The PDK used here is IHP SG13G2 with a modified .lib file: the timing, capacitance and power values were changed, while the .lef, .gds and wire RC files are unchanged. All results below are for the modified .lib, and differ from what the original PDK gives.

[config.mk]
export PLATFORM = ihp-sg13g2
export DESIGN_NAME = rand_server
export DESIGN_NICKNAME = d
export VERILOG_FILES = /design/src/rtl/rand_server.sv
export SDC_FILE = /design/constraint.sdc
export NUM_CORES = 1
export LEC_CHECK = 0
export ABC_AREA = 1
export ABC_CLOCK_PERIOD_IN_PS = 1600
export BUFFER_PORTS_ARGS = -buffer_cell sg13g2_buf_2
export CORE_MARGIN = 20
export CORE_UTILIZATION = 47
export DETAILED_ROUTE_END_ITERATION = 6
export GPL_TIMING_DRIVEN = 0
export LIB_FILES = /design/modified/sg13g2_stdcell_typ_1p20V_25C.lib
export PLACE_DENSITY_LB_ADDON = 0.12
export SYNTH_ARGS = -nofsm -noshare
export SYNTH_HDL_FRONTEND = slang
export SYNTH_SLANG_ARGS = --single-unit
[constraint.sdc]
create_clock -name clk -period 1.6 [get_ports clk]
set_input_delay 0.32 -clock clk [delete_from_list [all_inputs] [get_ports clk]]
set_output_delay 0.32 -clock clk [all_outputs]
set_load 0.01 [all_outputs]
[src/rtl/rand_server.sv]
// Shared random-number service: free-running 12-bit LFSR, round-robin arbitration,
// and per-grant uniform draws in [0, limit) by mask-and-reject with a bounded retry count.
module rand_server #(
    parameter int NREQ      = 4,
    parameter int W         = 12,
    parameter int MAX_TRIES = 8
) (
    input  logic              clk,
    input  logic              rst,
    input  logic [W-1:0]      seed,
    input  logic [NREQ-1:0]   req,
    input  logic [NREQ*W-1:0] limit,
    output logic [NREQ-1:0]   gnt,
    output logic              valid,
    output logic [W-1:0]      rnd
);
    localparam int PW = $clog2(NREQ);
    localparam int TW = (MAX_TRIES > 1) ? $clog2(MAX_TRIES) : 1;

    typedef enum logic [1:0] {IDLE, DRAW, DONE} state_t;

    state_t        state, state_next;
    logic [W-1:0]  r, r_next, t;
    logic [PW-1:0] ptr, idx, sel_idx;
    logic          found;
    logic [W-1:0]  sel_lim, lim_m1, mask, mask_new, cand;
    logic [W:0]    lim, lim_new;
    logic [TW-1:0] tries;
    logic          accept, last;

    // All-ones up to and including the highest set bit of x.
    function automatic logic [W-1:0] smear(input logic [W-1:0] x);
        logic [W-1:0] m;
        m = x;
        for (int i = W - 2; i >= 0; i--) m[i] = m[i+1] | x[i];
        return m;
    endfunction

    // 0 is escaped to fff and fff folds back to 0, so every 12-bit value is visited.
    always_comb begin
        t = {r[6] ^ r[4] ^ r[1] ^ r[0], r[W-1:1]};
        if (r == '0) r_next = '1;
        else         r_next = (t == '1) ? '0 : t;
    end

    always_comb begin
        found   = 1'b0;
        sel_idx = '0;
        for (int k = 1; k <= NREQ; k++) begin
            if (!found && req[(int'(ptr) + k) % NREQ]) begin
                found   = 1'b1;
                sel_idx = PW'((int'(ptr) + k) % NREQ);
            end
        end
        sel_lim  = limit[int'(sel_idx)*W +: W];
        lim_new  = (sel_lim == '0) ? ((W+1)'(1) << W) : {1'b0, sel_lim};
        lim_m1   = (sel_lim == '0) ? '1 : sel_lim - W'(1);
        mask_new = smear(lim_m1);
    end

    always_comb begin
        cand   = r & mask;
        accept = ({1'b0, cand} < lim);
        last   = (tries == TW'(MAX_TRIES - 1));
        state_next = state;
        case (state)
            IDLE:    if (found) state_next = DRAW;
            DRAW:    if (accept || last) state_next = DONE;
            DONE:    state_next = IDLE;
            default: state_next = IDLE;
        endcase
    end

    always_ff @(posedge clk) begin
        if (rst) begin
            r     <= seed;
            state <= IDLE;
            ptr   <= PW'(NREQ - 1);
            idx   <= '0;
            lim   <= '0;
            mask  <= '0;
            tries <= '0;
            gnt   <= '0;
            valid <= 1'b0;
            rnd   <= '0;
        end else begin
            r     <= r_next;
            state <= state_next;
            gnt   <= '0;
            valid <= 1'b0;
            case (state)
                IDLE: if (found) begin
                    idx   <= sel_idx;
                    lim   <= lim_new;
                    mask  <= mask_new;
                    tries <= '0;
                end
                DRAW: begin
                    // Outputs are registered so they are high for the whole DONE cycle.
                    if (accept || last) begin
                        rnd   <= accept ? cand : cand - lim[W-1:0];
                        valid <= 1'b1;
                        gnt   <= NREQ'(1) << idx;
                        ptr   <= idx;
                    end else begin
                        tries <= tries + TW'(1);
                    end
                end
                default: ;
            endcase
        end
    end
endmodule
[ihp-sg13g2_excerpts/config.mk]
# Excerpt of ihp-sg13g2/config.mk
# A value set with ?= is a default, which the design's own settings replace.
export DONT_USE_CELLS += \
sg13g2_lgcp_1 \
sg13g2_sighold \
sg13g2_slgcp_1 \
sg13g2_dfrbp_2
export CORE_MARGIN ?= 17.5
export PLACE_DENSITY ?= 0.65
export MIN_ROUTING_LAYER    ?= Metal2
export MAX_ROUTING_LAYER    ?= Metal5
[ihp-sg13g2_excerpts/tech.lef]
# Excerpt of ihp-sg13g2/lef/sg13g2_tech.lef
LAYER Metal2
  TYPE ROUTING ;
  DIRECTION VERTICAL ;
  PITCH 0.48 ;
  WIDTH 0.20 ;
END Metal2
LAYER Metal3
  TYPE ROUTING ;
  DIRECTION HORIZONTAL ;
  PITCH 0.42 ;
  WIDTH 0.20 ;
END Metal3
LAYER Metal4
  TYPE ROUTING ;
  DIRECTION VERTICAL ;
  PITCH 0.48 ;
  WIDTH 0.20 ;
END Metal4
LAYER Metal5
  TYPE ROUTING ;
  DIRECTION HORIZONTAL ;
  PITCH 0.42 ;
  WIDTH 0.20 ;
END Metal5
# Excerpt of ihp-sg13g2/lef/sg13g2_stdcell.lef
SITE CoreSite
  CLASS CORE ;
  SIZE 0.48 BY 3.78 ;
END CoreSite
[ihp-sg13g2_excerpts/setRC.tcl]
# Excerpt of ihp-sg13g2/setRC.tcl
# Resistance in kohm and capacitance in pF, per um of wire. Final timing uses extracted values instead.
set_layer_rc -layer Metal2 -resistance 2.53519E-03 -capacitance 1.69121E-04
set_layer_rc -layer Metal3 -resistance 1.54329E-03 -capacitance 1.82832E-04
set_layer_rc -layer Metal4 -resistance 6.31424E-04 -capacitance 1.66454E-04
set_layer_rc -layer Metal5 -resistance 6.84051E-04 -capacitance 8.57431E-05
set_wire_rc -signal -resistance 2.07259E-03 -capacitance 1.73072E-04
set_wire_rc -clock -resistance 2.48603E-03 -capacitance 1.44812E-04
[ihp-sg13g2_excerpts/modified/cells.lib]
/* modified .lib: these are not the original PDK's values */
/* An excerpt, not the whole library; the values are the modified ones that the flow read. Cells:
   for some kinds of gate, the type with the most total area after synthesis of the first run. It
   also covers part of the worst setup path after layout of the first run. Delay tables are given
   for some arcs of that path, cut to the rows and columns near its slews and loads. The other
   tables are samples, cut to their first index points. Other cells, attributes and tables are
   omitted. */
/* /design/modified/sg13g2_stdcell_typ_1p20V_25C.lib (modified) */
library (sg13g2_stdcell_typ_1p20V_25C) {
  delay_model : table_lookup;
  capacitive_load_unit (1,pf);
  leakage_power_unit : "1pW";
  time_unit : "1ns";
  voltage_unit : "1V";
  input_threshold_pct_fall : 50;
  input_threshold_pct_rise : 50;
  nom_voltage : 1.2;
  output_threshold_pct_fall : 50;
  output_threshold_pct_rise : 50;
  slew_lower_threshold_pct_fall : 20;
  slew_lower_threshold_pct_rise : 20;
  slew_upper_threshold_pct_fall : 80;
  slew_upper_threshold_pct_rise : 80;
  power_lut_template (POWER_7x7ds1) {
    variable_1 : input_transition_time;
    variable_2 : total_output_net_capacitance;
  }
  lu_table_template (TIMING_DELAY_7x7ds1) {
    variable_1 : input_net_transition;
    variable_2 : total_output_net_capacitance;
  }
  power_lut_template (passive_POWER_7x1ds1) {
    variable_1 : input_transition_time;
  }
  cell (sg13g2_a21oi_1) {
    area : 9.072;
    cell_leakage_power : 174.005;
    pin (Y) {
      direction : "output";
      function : "!((A1*A2)+B1)";
      internal_power () {
        related_pin : "B1";
        rise_power (POWER_7x7ds1) {
          index_1 ("0.0186, 0.0966, 0.174");
          index_2 ("0.001, 0.0234, 0.039");
          values ( \
            "0.00235911, 0.00282981, 0.00278639", \
            "0.00229658, 0.00256801, 0.00261854", \
            "0.00245858, 0.00248748, 0.00255008" \
          );
        }
      }
    }
    pin (A1) {
      direction : "input";
      capacitance : 0.0022303;
    }
    pin (A2) {
      direction : "input";
      capacitance : 0.00225662;
    }
    pin (B1) {
      direction : "input";
      capacitance : 0.00212993;
    }
  }
  cell (sg13g2_a21oi_2) {
    area : 14.5152;
    pin (Y) {
      direction : "output";
      function : "!((A1*A2)+B1)";
      timing () {
        related_pin : "A2";
        timing_sense : negative_unate;
        timing_type : combinational;
        cell_rise (TIMING_DELAY_7x7ds1) {
          index_1 ("0.0186, 0.0966, 0.174");
          index_2 ("0.001, 0.0468");
          values ( \
            "0.0260077, 0.0947187", \
            "0.0400598, 0.111617", \
            "0.0482129, 0.125812" \
          );
        }
      }
    }
    pin (A1) {
      direction : "input";
      capacitance : 0.00430165;
    }
    pin (A2) {
      direction : "input";
      capacitance : 0.00449941;
    }
    pin (B1) {
      direction : "input";
      capacitance : 0.00417368;
    }
  }
  cell (sg13g2_and2_1) {
    area : 9.072;
    cell_leakage_power : 148.619;
    pin (X) {
      direction : "output";
      function : "(A*B)";
      timing () {
        related_pin : "A";
        timing_sense : positive_unate;
        timing_type : combinational;
        cell_rise (TIMING_DELAY_7x7ds1) {
          index_1 ("0.0186, 0.0966");
          index_2 ("0.001, 0.0234, 0.039");
          values ( \
            "0.0371266, 0.0756459, 0.10012", \
            "0.0551528, 0.0942172, 0.118648" \
          );
        }
      }
    }
    pin (A) {
      direction : "input";
      capacitance : 0.00211032;
    }
    pin (B) {
      direction : "input";
      capacitance : 0.00210498;
    }
  }
  cell (sg13g2_buf_1) {
    area : 7.2576;
    cell_leakage_power : 138.999;
    pin (X) {
      direction : "output";
      function : "A";
    }
    pin (A) {
      direction : "input";
      capacitance : 0.00181071;
    }
  }
  cell (sg13g2_buf_2) {
    area : 9.072;
    pin (X) {
      direction : "output";
      function : "A";
      timing () {
        related_pin : "A";
        timing_sense : positive_unate;
        timing_type : combinational;
        cell_rise (TIMING_DELAY_7x7ds1) {
          index_1 ("0.0186, 0.0966");
          index_2 ("0.001, 0.0468, 0.078");
          values ( \
            "0.0297162, 0.0668871, 0.0900825", \
            "0.0495595, 0.0873032, 0.110473" \
          );
        }
      }
    }
    pin (A) {
      direction : "input";
      capacitance : 0.00209541;
    }
  }
  cell (sg13g2_dfrbpq_1) {
    area : 48.9888;
    cell_leakage_power : 510.516;
    pin (Q) {
      direction : "output";
      function : "IQ";
      timing () {
        related_pin : "CLK";
        timing_sense : non_unate;
        timing_type : rising_edge;
        cell_rise (TIMING_DELAY_7x7ds1) {
          index_1 ("0.0186, 0.0966");
          index_2 ("0.001, 0.0234, 0.039");
          values ( \
            "0.106292, 0.150658, 0.180113", \
            "0.13184, 0.176597, 0.206131" \
          );
        }
      }
    }
    pin (CLK) {
      direction : "input";
      capacitance : 0.00218805;
      internal_power () {
        rise_power (passive_POWER_7x1ds1) {
          index_1 ("0.0186, 0.0966");
          values ( \
            "0.00762229, 0.00735574" \
          );
        }
      }
    }
    pin (D) {
      direction : "input";
      capacitance : 0.0011215;
    }
    pin (RESET_B) {
      direction : "input";
      capacitance : 0.00401846;
    }
    ff (IQ,IQN) {
      clear : "RESET_B'";
      clocked_on : "CLK";
      next_state : "D";
    }
  }
  cell (sg13g2_inv_1) {
    area : 5.4432;
    cell_leakage_power : 64.2633;
    pin (Y) {
      direction : "output";
      function : "!(A)";
      timing () {
        related_pin : "A";
        timing_sense : negative_unate;
        timing_type : combinational;
        cell_rise (TIMING_DELAY_7x7ds1) {
          index_1 ("0.0186, 0.0966, 0.174");
          index_2 ("0.001, 0.0234, 0.039");
          values ( \
            "0.0180969, 0.0747093, 0.112761", \
            "0.0350534, 0.112094, 0.151661", \
            "0.0435242, 0.141706, 0.185889" \
          );
        }
      }
    }
    pin (A) {
      direction : "input";
      capacitance : 0.00232263;
    }
  }
  cell (sg13g2_nand2_1) {
    area : 7.2576;
    cell_leakage_power : 128.368;
    pin (Y) {
      direction : "output";
      function : "!(A*B)";
    }
    pin (A) {
      direction : "input";
      capacitance : 0.00227988;
    }
    pin (B) {
      direction : "input";
      capacitance : 0.00235271;
    }
  }
  cell (sg13g2_nand2b_2) {
    area : 14.5152;
    pin (Y) {
      direction : "output";
      function : "!(!A_N*B)";
      timing () {
        related_pin : "A_N";
        timing_sense : positive_unate;
        timing_type : combinational;
        cell_fall (TIMING_DELAY_7x7ds1) {
          index_1 ("0.0186, 0.0966");
          index_2 ("0.001, 0.0468");
          values ( \
            "0.0597917, 0.133645", \
            "0.0868948, 0.160908" \
          );
        }
      }
    }
    pin (A_N) {
      direction : "input";
      capacitance : 0.00173775;
    }
    pin (B) {
      direction : "input";
      capacitance : 0.00443637;
    }
  }
  cell (sg13g2_nand3_1) {
    area : 9.072;
    pin (Y) {
      direction : "output";
      function : "!(A*B*C)";
      timing () {
        related_pin : "B";
        timing_sense : negative_unate;
        timing_type : combinational;
        cell_fall (TIMING_DELAY_7x7ds1) {
          index_1 ("0.0186, 0.0966");
          index_2 ("0.001, 0.0234");
          values ( \
            "0.0378535, 0.133937", \
            "0.0563036, 0.158376" \
          );
        }
      }
    }
    pin (A) {
      direction : "input";
      capacitance : 0.00227502;
    }
    pin (B) {
      direction : "input";
      capacitance : 0.0023775;
    }
    pin (C) {
      direction : "input";
      capacitance : 0.00235354;
    }
  }
  cell (sg13g2_nor2_1) {
    area : 7.2576;
    cell_leakage_power : 124.385;
    pin (Y) {
      direction : "output";
      function : "!(A+B)";
      internal_power () {
        related_pin : "B";
        rise_power (POWER_7x7ds1) {
          index_1 ("0.0186, 0.0966, 0.174");
          index_2 ("0.001, 0.0234");
          values ( \
            "0.00208262, 0.00247215", \
            "0.00200484, 0.002236", \
            "0.00214851, 0.00221537" \
          );
        }
      }
    }
    pin (A) {
      direction : "input";
      capacitance : 0.00234132;
    }
    pin (B) {
      direction : "input";
      capacitance : 0.00224768;
    }
  }
  cell (sg13g2_nor3_2) {
    area : 16.3296;
    pin (Y) {
      direction : "output";
      function : "!(A+B+C)";
      timing () {
        related_pin : "A";
        timing_sense : negative_unate;
        timing_type : combinational;
        cell_rise (TIMING_DELAY_7x7ds1) {
          index_1 ("0.0186, 0.0966");
          index_2 ("0.001, 0.0468");
          values ( \
            "0.0446851, 0.175688", \
            "0.0607299, 0.193197" \
          );
        }
      }
      timing () {
        related_pin : "B";
        timing_sense : negative_unate;
        timing_type : combinational;
        cell_rise (TIMING_DELAY_7x7ds1) {
          index_1 ("0.0186, 0.0966");
          index_2 ("0.001, 0.0468");
          values ( \
            "0.0414064, 0.172413", \
            "0.0571159, 0.191032" \
          );
        }
      }
    }
    pin (A) {
      direction : "input";
      capacitance : 0.00443496;
    }
    pin (B) {
      direction : "input";
      capacitance : 0.00442889;
    }
    pin (C) {
      direction : "input";
      capacitance : 0.00429032;
    }
  }
  cell (sg13g2_o21ai_1) {
    area : 9.072;
    cell_leakage_power : 271.01;
    pin (Y) {
      direction : "output";
      function : "!((A1+A2)*B1)";
      timing () {
        related_pin : "A1";
        timing_sense : negative_unate;
        timing_type : combinational;
        cell_rise (TIMING_DELAY_7x7ds1) {
          index_1 ("0.0186, 0.0966");
          index_2 ("0.001, 0.0234, 0.039");
          values ( \
            "0.0487943, 0.163248, 0.241618", \
            "0.0696043, 0.186903, 0.265481" \
          );
        }
      }
    }
    pin (A1) {
      direction : "input";
      capacitance : 0.00364127;
    }
    pin (A2) {
      direction : "input";
      capacitance : 0.00360785;
    }
    pin (B1) {
      direction : "input";
      capacitance : 0.0034664;
    }
  }
  cell (sg13g2_tiehi) {
    area : 7.2576;
    cell_leakage_power : 70.8406;
    pin (L_HI) {
      direction : "output";
      function : "1";
    }
  }
  cell (sg13g2_xnor2_1) {
    area : 14.5152;
    cell_leakage_power : 401.22;
    pin (Y) {
      direction : "output";
      function : "!(A^B)";
      timing () {
        related_pin : "A";
        timing_sense : non_unate;
        timing_type : combinational;
        cell_rise (TIMING_DELAY_7x7ds1) {
          index_1 ("0.0186, 0.0966, 0.174");
          index_2 ("0.001, 0.0234, 0.039");
          values ( \
            "0.028286, 0.0969358, 0.1437", \
            "0.0426077, 0.113663, 0.160617", \
            "0.0515045, 0.128111, 0.17547" \
          );
        }
      }
    }
    pin (A) {
      direction : "input";
      capacitance : 0.00528448;
    }
    pin (B) {
      direction : "input";
      capacitance : 0.00478301;
    }
  }
}
# results with the modified .lib
## The excerpt's cells in the synthesized netlist of the first run

Instances and area:

| cell | number | area of all instances (um2) |
|---|---|---|
| dfrbpq_1 | 63 | 3086.3 |
| a21oi_1 | 79 | 716.7 |
| nor2_1 | 83 | 602.4 |
| nand2_1 | 79 | 573.4 |
| inv_1 | 80 | 435.5 |
| xnor2_1 | 16 | 232.2 |
| a21oi_2 | 9 | 130.6 |
| buf_1 | 16 | 116.1 |
| and2_1 | 12 | 108.9 |
| nand2b_2 | 5 | 72.6 |
| nand3_1 | 7 | 63.5 |
| nor3_2 | 3 | 49.0 |
| buf_2 | 4 | 36.3 |
| o21ai_1 | 4 | 36.3 |
| tiehi | 1 | 7.3 |
| types not in the excerpt (19) | 131 | 1441.9 |
| total | 592 | 7708.8 |

## Worst setup path after layout of the first run, arc by arc

Loads are pin plus wire capacitance. Wire resistance can move a delay away from a plain table lookup.

- Path type: input -> register
- Arrival at the input port: 0.3200 ns

Arcs:

| cell | timing arc | edge in and out | input wire delay (ns) | slew at the input (ns) | fanout | load capacitance (pF) | arc delay (ns) | arrival at the output (ns) |
|---|---|---|---|---|---|---|---|---|
| buf_2 | A -> X | fall -> fall | 0.0000 | 0.0001 | 2 | 0.0103 | 0.0343 | 0.3544 |
| inv_1 | A -> Y | fall -> rise | 0.0001 | 0.0146 | 2 | 0.0089 | 0.0367 | 0.3912 |
| nor2_1 | B -> Y | rise -> fall | 0.0000 | 0.0366 | 1 | 0.0050 | 0.0238 | 0.4150 |
| nor2_2 | B -> Y | fall -> rise | 0.0000 | 0.0164 | 2 | 0.0134 | 0.0434 | 0.4584 |
| nand2_2 | B -> Y | rise -> fall | 0.0002 | 0.0446 | 2 | 0.0063 | 0.0380 | 0.4966 |
| nor2_1 | B -> Y | fall -> rise | 0.0000 | 0.0238 | 1 | 0.0055 | 0.0408 | 0.5374 |
| a21oi_1 | A1 -> Y | rise -> fall | 0.0000 | 0.0398 | 1 | 0.0070 | 0.0376 | 0.5750 |
| a21oi_2 | A2 -> Y | fall -> rise | 0.0001 | 0.0312 | 3 | 0.0151 | 0.0495 | 0.6246 |
| buf_8 | A -> X | rise -> rise | 0.0002 | 0.0435 | 3 | 0.0110 | 0.0381 | 0.6629 |
| buf_2 | A -> X | rise -> rise | 0.0001 | 0.0107 | 8 | 0.0262 | 0.0480 | 0.7110 |
| nor2b_1 | A -> Y | rise -> fall | 0.0002 | 0.0331 | 1 | 0.0068 | 0.0258 | 0.7369 |
| nand2b_2 | A_N -> Y | fall -> fall | 0.0001 | 0.0214 | 3 | 0.0120 | 0.0785 | 0.8155 |
| nand2_2 | A -> Y | fall -> rise | 0.0001 | 0.0364 | 2 | 0.0118 | 0.0295 | 0.8452 |
| nand2_2 | A -> Y | rise -> fall | 0.0001 | 0.0303 | 3 | 0.0144 | 0.0434 | 0.8886 |
| nor3_2 | A -> Y | fall -> rise | 0.0002 | 0.0386 | 3 | 0.0128 | 0.0825 | 0.9713 |
| nand3_1 | B -> Y | rise -> fall | 0.0001 | 0.0714 | 1 | 0.0029 | 0.0588 | 1.0301 |
| buf_2 | A -> X | fall -> fall | 0.0000 | 0.0380 | 3 | 0.0119 | 0.0449 | 1.0750 |
| nor3_2 | B -> Y | fall -> rise | 0.0001 | 0.0164 | 3 | 0.0131 | 0.0756 | 1.1508 |
| a21oi_2 | A1 -> Y | rise -> fall | 0.0001 | 0.0744 | 1 | 0.0062 | 0.0347 | 1.1856 |
| nor4_2 | A -> Y | fall -> rise | 0.0001 | 0.0238 | 4 | 0.0124 | 0.1160 | 1.3016 |
| nand4_1 | A -> Y | rise -> fall | 0.0001 | 0.1032 | 1 | 0.0031 | 0.0726 | 1.3744 |
| buf_2 | A -> X | fall -> fall | 0.0000 | 0.0590 | 4 | 0.0223 | 0.0574 | 1.4318 |
| nor4_2 | C -> Y | fall -> rise | 0.0004 | 0.0248 | 3 | 0.0085 | 0.0887 | 1.5210 |
| nor2b_1 | A -> Y | rise -> fall | 0.0000 | 0.0844 | 1 | 0.0071 | 0.0380 | 1.5590 |

- Data arrival time: 1.5591 ns
- Data required time: 1.6664 ns
- Slack: 0.1073 ns

# results with the modified .lib
==> results of run 1 <==
-- layout make-up --
class	count	area, sq um	share of cell area [%]
Buffer	26	312.1	3.258
Clock buffer	17	391.9	4.091
Clock inverter	1	5.443	0.05682
Inverter	86	495.3	5.170
Multi-Input combinational cell	416	3845	40.13
Sequential cell	63	3088	32.23
Tie cell	63	457.2	4.773
Timing Repair Buffer	113	985.2	10.28
-- worst max-delay path: cells and delay by family --
| family | cells | cell delay, ns |
|---|---|---|
| and+or+nand+nor | 15 | 0.86 |
| buffers and inverters | 6 | 0.26 |
| AOI/OAI and AO/OA | 3 | 0.12 |
-- cells by family (layout without fill, tap and decap cells) --
family	count (synthesis)	after routing	synth area share [%]
AO/OA/AOI/OAI	109	109	13.93
buffers and inverters	112	243	10.43
flip-flops	63	63	40.04
AND/OR/NAND/NOR	285	285	31.37
XOR/XNOR	22	22	4.142
other	1	63	0.09415
-- stage by stage --
stage / cells / hold slack [ns] / util [%]
finish: 785 / 0.1676 / 60.15
global route: 785 / 0.1729 / 60.15
CTS: 778 / 0.1673 / 59.49
detailed placement: 759 / 0.1651 / 56.94
global placement: 735 / 0.1618 / 55.84
floorplan: 654 / 0.1557 / -
-- registers in the layout, summed over array words and instances (netlist names) --
signal  cells
gnt         4
lim        13
tries       3
rnd        12
valid       1
state       2
ptr         2
idx         2
r          12
mask       12
-- worst paths after layout --
| kind | start | endpoint | cells after the start |
|---|---|---|---|
| worst max-delay path | req[0] | mask[4] | 24 |
| worst min-delay path | idx[1] | gnt[1] | 1 |
| worst max register to register | ptr[0] | mask[4] | 25 |
| worst min register to register | idx[1] | gnt[1] | 1 |
-- repair_timing --
action	CTS	global route
gates resized for setup	0	17
endpoints found under the setup margin	7	20
setup buffers	1	7
pin swaps	1	8
hold endpoints to repair	0	0
-- layout by cell type, fill, tap and decap left out, types with 5 or more instances in the layout --
cell / instances
buf_1: 37
nand2_2: 10
buf_2: 96
inv_1: 80
nor3_1: 30
dfrbpq_1: 62
nand2b_2: 5
nand3_1: 7
xor2_1: 6
nor2_1: 82
nand2b_1: 5
buf_8: 17
nand2_1: 79
tiehi: 63
and2_1: 12
nand4_1: 6
a21oi_1: 75
a21oi_2: 13
xnor2_1: 16
nor2b_1: 30
a22oi_1: 15
inv_2: 5
nor2_2: 9
-- layer usage --
layer / vias to the layer above / track usage [%] / share of wire, %
Metal5: - / 0 / 0.031
Metal4: 3 / 0.2748 / 2.6
Metal3: 57 / 11.17 / 38
Metal2: 1720 / 22.32 / 59
Metal1: 2261 / - / -
==> impl_results.md, run 1 <==
* Status: finished, violations left
* Failing checks: max-fanout violations
* R2R setup slack at 0.11 ns
* Fill cells at 927
* Layout area overhead at 24.26%
* Synth top area share at 40.04%
* CP Max Fanout at 8
* Max-fanout violation count at 1
* Tightest Pin Transition at 0.1270 ns
* Average size of a mapped cell at 13.02 sq um
* Yosys cell types at 34
* Setup TNS at 0 ns
* H-tree depth at 4
* Initial core utilization at 48.41%
* Metal2 WL at 9568 um
* Metal4 WL at 415 um
* Vias in the first global route at 4174
* TritonCTS clock tree: built
* Post-synthesis cell count at 592
* Initial DRC Count at 141
* Most frequent CP cell: buf_2
* Clock Path Buffers at 2
* Initial antenna violation count at 0
* Number of well taps at 0
* Cell area after synthesis at 7709 sq um
* Clock Sinks at 63
* Row count at 33
* Placement Setup Slack at -0.1674 ns
* Total I/O pin count at 83
* First-pass GRT wire length at 25980 um
* Most used flip-flop cell after synthesis: dfrbpq_1
* Fin crit period at 1.493 ns
* Nets@finish at 852
* Hold Path Class: flop to flop
* Total die area at 28250 sq um
* Commonest cells post-synth: 83 x nor2_1, 80 x inv_1, 79 x a21oi_1, 79 x nand2_1, 63 x dfrbpq_1
* Critical Path RT at 1.67 ns
* Data arrival time of the critical path at 1.56 ns
* Fin area at 9580 sq um
* Synth warn at 1
* CTS clk-pin slew, worst paths at 0.01 ns
* CP cell instances: buf_2 > inv_1 > nor2_1 > nor2_2 > nand2_2 > nor2_1 > a21oi_1 > a21oi_2 > buf_8 > buf_2 > nor2b_1 > nand2b_2 > nand2_2 > nand2_2 > nor3_2 > nand3_1 > buf_2 > nor3_2 > a21oi_2 > nor4_2 > nand4_1 > buf_2 > nor4_2 > nor2b_1
* Worst path max stage delay at 0.12 ns
* Clock latency on the worst-skew pair at 0.15 ns
* Die Wd at 168.1 um
* Nature of the critical path startpoint: primary input
* Final Hold Fails at 0
* GRT Overall Usage at 8.088%
* Antenna Cells at 0
* First drt pass iteration count at 4
* Sequential cell area fraction in the yosys report at 40.04%
* Vias per cell at 5.148
* Num CTS Buffers at 17
* Vias at 4041
* Synth top area cells: dfrbpq_1 40%, a21oi_1 9.3%, nor2_1 7.8%
* Setup CP Type: primary input to flop
* Pin count of the biggest net entering global routing at 17
* I/O Buffers at 81
* Placed instance area at 9068 sq um
* Total routed wirelength at 16160 um
* Core ar. at 15930 sq um
* Crit. End Element: flop
* Slowest stage cell, crit path: nor4_2
* Final Max Tran Viols at 0
* Skew final at 0.002733 ns
* Die Y at 168.1 um
* Max-capacitance violation count at 0
* Final Cycle Share at 93.29%
* Share of cells above drive strength 1 at 21.78%
* Setup violators final at 0
* FF+latch count, synth at 63
* Max Clk Rate at 669.9 MHz
* DR WL/cell at 20.58 um
* Count leader, synth: nor2_1
* CTS Root Cell: buf_4
* DP Wirelength at 13450 um
* Hold-fix buffers at CTS at 0
* Metal3 wire len at 6169 um
* Drc violations at 0
* Setup ws final at 0.1073 ns
* Final GP Congestion at 0.5255
* Area leader, netlist: dfrbpq_1
* Remaining antenna violation count at 0
* Normalized max-slew margin at 94.93%
* Gr ovfl total at 0
Power of run 1 is left out: the tool's default activity adds up to more than one toggle a clock period on the data nets, which glitch-free logic cannot reach.
==> run 2: changes to the inputs <==
==> constraint.sdc (replaced) <==
create_clock -name clk -period 1.6 [get_ports clk]
set_input_delay 0 -clock clk [delete_from_list [all_inputs] [get_ports clk]]
set_output_delay 0 -clock clk [all_outputs]
set_load 0.01 [all_outputs]
# results with the modified .lib
==> impl_results.md, run 2 (synthesis results as in run 1) <==
* CTS clk-pin slew, worst paths at 0.01 ns (about the same)
* Final Max Tran Viols at 0 (unchanged)
* Layout area overhead at 27.02%
* Final Hold Fails at 0 (unchanged)
* Final GP Congestion at 0.5255 (unchanged)
* Layout Cells excl Fill at 798 (+1.7%)
* Clock latency on the worst-skew pair at 0.15 ns (about the same)
* R2R setup slack at 0.11 ns (about the same)
* I/O Buffers at 81 (unchanged)
* Critical Path RT at 1.67 ns (about the same)
* Crit. End Element: flop
* Clock Path Buffers at 2 (unchanged)
* Max reg flops at 13 (unchanged)
* Die Y at 168.1 um (unchanged)
* Commonest non-fill, non-tap cells in the layout: 96 x buf_2, 82 x nor2_1, 80 x inv_1
* Pin count of the biggest net entering global routing at 17 (unchanged)
* Post-layout util at 61.48% (+1.3 points)
* TritonCTS clock tree: built
* Drc violations at 0 (unchanged)
* Placed instance area at 9068 sq um (unchanged)
* Placement Setup Slack at -0.04905 ns (+0.1184 ns)
* Total die area at 28250 sq um (unchanged)
* Most common cell after layout, fill and taps aside: buf_2
* Final Cycle Share at 93.10% (-0.20 points)
* GRT Overall Usage at 8.116% (+0.028 points)
* Gr ovfl total at 0 (unchanged)
* Row count at 33 (unchanged)
* Normalized max-slew margin at 95.01% (about the same)
* Initial DRC Count at 161 (+14%)
* First-pass GRT wire length at 26180 um (+0.75%)
* CTS Root Cell: buf_4
* Antenna Cells at 0 (unchanged)
* Setup violators final at 0 (unchanged)
* Metal3 wire len at 6163 um (about the same)
* Clock Sinks at 63 (unchanged)
* Reg with most FFs: lim
* Remaining antenna violation count at 0 (unchanged)
* Tightest Pin Transition at 0.1250 ns (-0.001981 ns)
* Data arrival time of the critical path at 1.56 ns (about the same)
* Top sig layer: Metal4
* DP Cell Count at 759 (unchanged)
* H-tree depth at 4 (unchanged)
* Setup CP Type: flop to flop
* Hold Path Class: primary input to flop
* Nature of the critical path startpoint: flop
* Nets@finish at 865 (+1.5%)
* Initial antenna violation count at 0 (unchanged)
* Reg-to-Reg Start: ptr[0]
* Metal4 WL at 525 um (+27%)
* Number of well taps at 0 (unchanged)
* CP Max Fanout at 8 (unchanged)
* Fill cells at 904 (-2.5%)
* Vias in the first global route at 4218 (+1.1%)
* Fin crit period at 1.490 ns (-0.003155 ns)
* Core ar. at 15930 sq um (unchanged)
* Vias at 4095 (+1.3%)
* Reg2reg end: mask[4]
* Failing checks: max-fanout violations
* Vias per cell at 5.132 (-0.31%)
* Setup ws final at 0.1105 ns (+0.003155 ns)
* Skew final at 0.002667 ns (-0.00006603 ns)
* Die Wd at 168.1 um (unchanged)
* Max-capacitance violation count at 0 (unchanged)
* Initial core utilization at 48.41% (unchanged)
* Hold path start: limit[15]
* Num CTS Buffers at 17 (unchanged)
* Share of cells above drive strength 1 at 21.43% (-0.35 points)
* Worst hold path depth at 5 (+4)
* Fin area at 9792 sq um (+2.2%)
* Max-fanout violation count at 1 (unchanged)
* Total routed wirelength at 16200 um (+0.25%)
* DP Wirelength at 13450 um (unchanged)
* DR WL/cell at 20.30 um (-1.4%)
* Status: finished, violations left
* Reg2Reg Depth at 25 (unchanged)
* WHS Endpoint: lim[3]
* Metal2 WL at 9510 um (-0.61%)
* Total I/O pin count at 83 (unchanged)
* First drt pass iteration count at 4 (unchanged)
* Max Clk Rate at 671.3 MHz (+0.21%)
-- run 2: stage by stage --
step	hold slack [ns]	setup TNS [ns]
3_3_place_gp	0.09843	0
3_5_place_dp	0.09943	-0.2464
6_report	0.03375	0
5_1_grt	0.03522	-0.01728
2_1_floorplan	0.06519	0
4_1_cts	0.02839	0
-- run 2: repair_timing --
action,4_1_cts,5_1_grt
setup buffers,1,7
hold buffers,13,0
pin swaps,1,8
resized for setup,0,17
hold endpoints to repair,14,0
setup endpoints to repair,7,20
-- run 2: layer usage --
metal / track usage [%] / vias to the layer above
Metal5: 0 / -
Metal4: 0.2748 / 0
Metal3: 11.04 / 66
Metal2: 22.62 / 1742
Metal1: - / 2287
-- run 2: worst max-delay path by stage --
stage	startpoint	end	slack [ns]	depth (start not counted)
final	ptr[0]	mask[4]	0.11	25
after global placement	r[1]	rnd[9]	0.18	27
after CTS	ptr[0]	mask[4]	0.02	25
after detailed placement	ptr[0]	mask[5]	-0.05	24
after floorplan	ptr[0]	mask[2]	0.37	20
after global routing	ptr[0]	mask[3]	-0.009	25
-- run 2: cell type report --
class	instances	area [sq um]	area share (%)
buffer	26	312.1	3.187
tie	63	457.2	4.669
multi-input combinational	416	3845	39.26
clock inverter	1	5.443	0.05559
timing repair buffer	126	1198	12.23
sequential	63	3088	31.54
inverter	86	495.3	5.058
clock buffer	17	391.9	4.002
-- run 2: critical path: stages, from the launching register on --
cell and delay, ns:
dfrbpq_1 0.13, buf_16 0.04, buf_16 0.03, buf_2 0.05, nor2_1 0.02, a21oi_1 0.04, nand2_2 0.03, nor2_1 0.04
a21oi_1 0.04, a21oi_2 0.05, buf_8 0.04, buf_2 0.05, nor2b_1 0.03, nand2b_2 0.08, nand2_2 0.03, nand2_2 0.04
nor3_2 0.08, nand3_1 0.06, buf_2 0.04, nor3_2 0.08, a21oi_2 0.03, nor4_2 0.12, nand4_1 0.07, buf_2 0.06
nor4_2 0.09, nor2b_1 0.04
Power of run 2 is left out for the same reason.
==> run 3: changes to the inputs <==
- CORE_MARGIN: 20 -> 17
# results with the modified .lib
==> impl_results.md, run 3 (synthesis results as in run 1) <==
* Status: finished, violations left
* Failing checks: max-fanout violations
* Fill cells at 897 (-0.77%)
* Most common cell after layout, fill and taps aside: buf_2
* CP Max Fanout at 3 (-5)
* CTS Root Cell: buf_4
* Reg2Reg Depth at 39 (+56%)
* Worst hold path depth at 5 (unchanged)
* DR WL/cell at 20.39 um (+0.46%)
* GRT Overall Usage at 8.788% (+0.67 points)
* Final Cycle Share at 97.52% (+4.4 points)
* Max-capacitance violation count at 0 (unchanged)
* Pin count of the biggest net entering global routing at 17 (unchanged)
* Worst path max stage delay at 0.13 ns (about the same)
* WHS Endpoint: lim[3]
* Die Wd at 162.1 um (-3.6%)
* Clock Path Buffers at 2 (unchanged)
* Tightest Pin Transition at 0.1351 ns (+0.01010 ns)
* R2R setup slack at 0.04 ns (-0.07 ns)
* Initial antenna violation count at 0 (unchanged)
* Data arrival time of the critical path at 1.63 ns (+0.07 ns)
* Initial DRC Count at 263 (+63%)
* Total I/O pin count at 83 (unchanged)
* Slowest stage cell, crit path: dfrbpq_2
* Critical Path RT at 1.67 ns (about the same)
* Fin crit period at 1.560 ns (+0.07085 ns)
* Max Clk Rate at 640.9 MHz (-4.5%)
* Vias per cell at 5.177 (+0.88%)
* Max reg flops at 13 (unchanged)
* Crit. End Element: flop
* Remaining antenna violation count at 0 (unchanged)
* CTS clk-pin slew, worst paths at 0.01 ns (about the same)
* Metal4 WL at 739 um (+41%)
* Clock latency on the worst-skew pair at 0.15 ns (about the same)
* Core ar. at 15930 sq um (unchanged)
* Initial core utilization at 48.41% (unchanged)
* Reg with most FFs: lim
* Hold path start: limit[15]
* Vias at 4302 (+5.1%)
* Metal2 WL at 9858 um (+3.7%)
* Clock Sinks at 63 (unchanged)
* Post-layout util at 63.18% (+1.7 points)
* Vias in the first global route at 4152 (-1.6%)
* Top sig layer: Metal5
* I/O Buffers at 81 (unchanged)
* Setup CP Type: flop to flop
* H-tree depth at 4 (unchanged)
* Final Hold Fails at 0 (unchanged)
* Reg2reg end: rnd[7]
* Reg-to-Reg Start: r[1]
* Skew final at 0.002582 ns (-0.00008491 ns)
* Layout area overhead at 30.53%
* Final GP Congestion at 0.5064 (-3.6%)
* Gr ovfl total at 0 (unchanged)
* Most frequent CP cell: buf_1
* Total routed wirelength at 16950 um (+4.6%)
* Nets@finish at 898 (+3.8%)
* TritonCTS clock tree: built
* Max-fanout violation count at 1 (unchanged)
* First drt pass iteration count at 5 (+1)
* Setup violators final at 0 (unchanged)
* Nature of the critical path startpoint: flop
* Antenna Cells at 0 (unchanged)
* Total die area at 26270 sq um (-7.0%)
* Share of cells above drive strength 1 at 21.30% (-0.13 points)
* First-pass GRT wire length at 26380 um (+0.77%)
* Normalized max-slew margin at 94.61% (-0.40 points)
* Hold Path Class: primary input to flop
* Die Y at 162.1 um (-3.6%)
* Final Max Tran Viols at 0 (unchanged)
* Number of well taps at 0 (unchanged)
* Metal3 wire len at 6290 um (+2.1%)
* Commonest non-fill, non-tap cells in the layout: 94 x buf_2, 81 x nor2_1, 80 x inv_1
* Row count at 33 (unchanged)
* DP Wirelength at 13420 um (-0.24%)
* Drc violations at 0 (unchanged)
* Num CTS Buffers at 17 (unchanged)
run 3: cell types whose count changed in the layout (fill, tap and decap cells not counted), sizes merged:
cell  before  now
buf      156  189
run 3: area by class of cell:
type	count	area [sq um]	share of cell area [%]
buffer	26	312.1	3.101
clock buffer	17	391.9	3.895
clock inverter	1	5.443	0.05409
inverter	86	495.3	4.922
multi-input combinational	416	3868	38.44
sequential	63	3092	30.72
tie	63	457.2	4.544
timing repair buffer	159	1441	14.32
run 3: worst max-delay path by stage:
stage,from,endpoint,slack [ns]
CTS,ptr[0],mask[3],0.006
global placement,r[1],rnd[9],0.18
finish,r[1],rnd[7],0.04
floorplan,ptr[0],mask[2],0.37
detailed placement,ptr[0],mask[3],-0.06
global route,r[2],rnd[7],-0.08
run 3: worst max-delay path, delay by kind of cell (launching register included):
kind,cells,cell delay [ns]
DFF,1,0.13
AOI/OAI and AO/OA,7,0.31
buffers and inverters,23,0.76
xor gates and xnor gates,2,0.09
and+or+nand+nor,7,0.20
run 3: metal layers:
layer | track usage, % | vias up
Metal3 | 12.09 | 88
Metal5 | 0 | -
Metal2 | 24.53 | 1861
Metal4 | 0 | 6
Metal1 | - | 2347
run 3: metrics by stage:
step                      instances  setup slack (ns)  setup TNS [ns]  hold WS, ns  area (sq um)
after floorplan                 654            0.3725               0      0.06519          8159
after global placement          735            0.1800               0      0.09828          8894
after detailed placement        759          -0.06084         -0.2568       0.1008          9068
after CTS                       793          0.005588               0      0.03003          9702
after global routing            831          -0.08050        -0.09432      0.03266         10060
final                           831           0.03961               0      0.03638         10060
run 3: what timing repair did:
action,in CTS,in global routing
hold buffers,13,0
setup buffers,3,38
pin swaps,1,9
gates resized for setup,0,24
hold endpoints to repair,14,0
setup endpoints to repair,7,27
Power of run 3 is left out for the same reason.
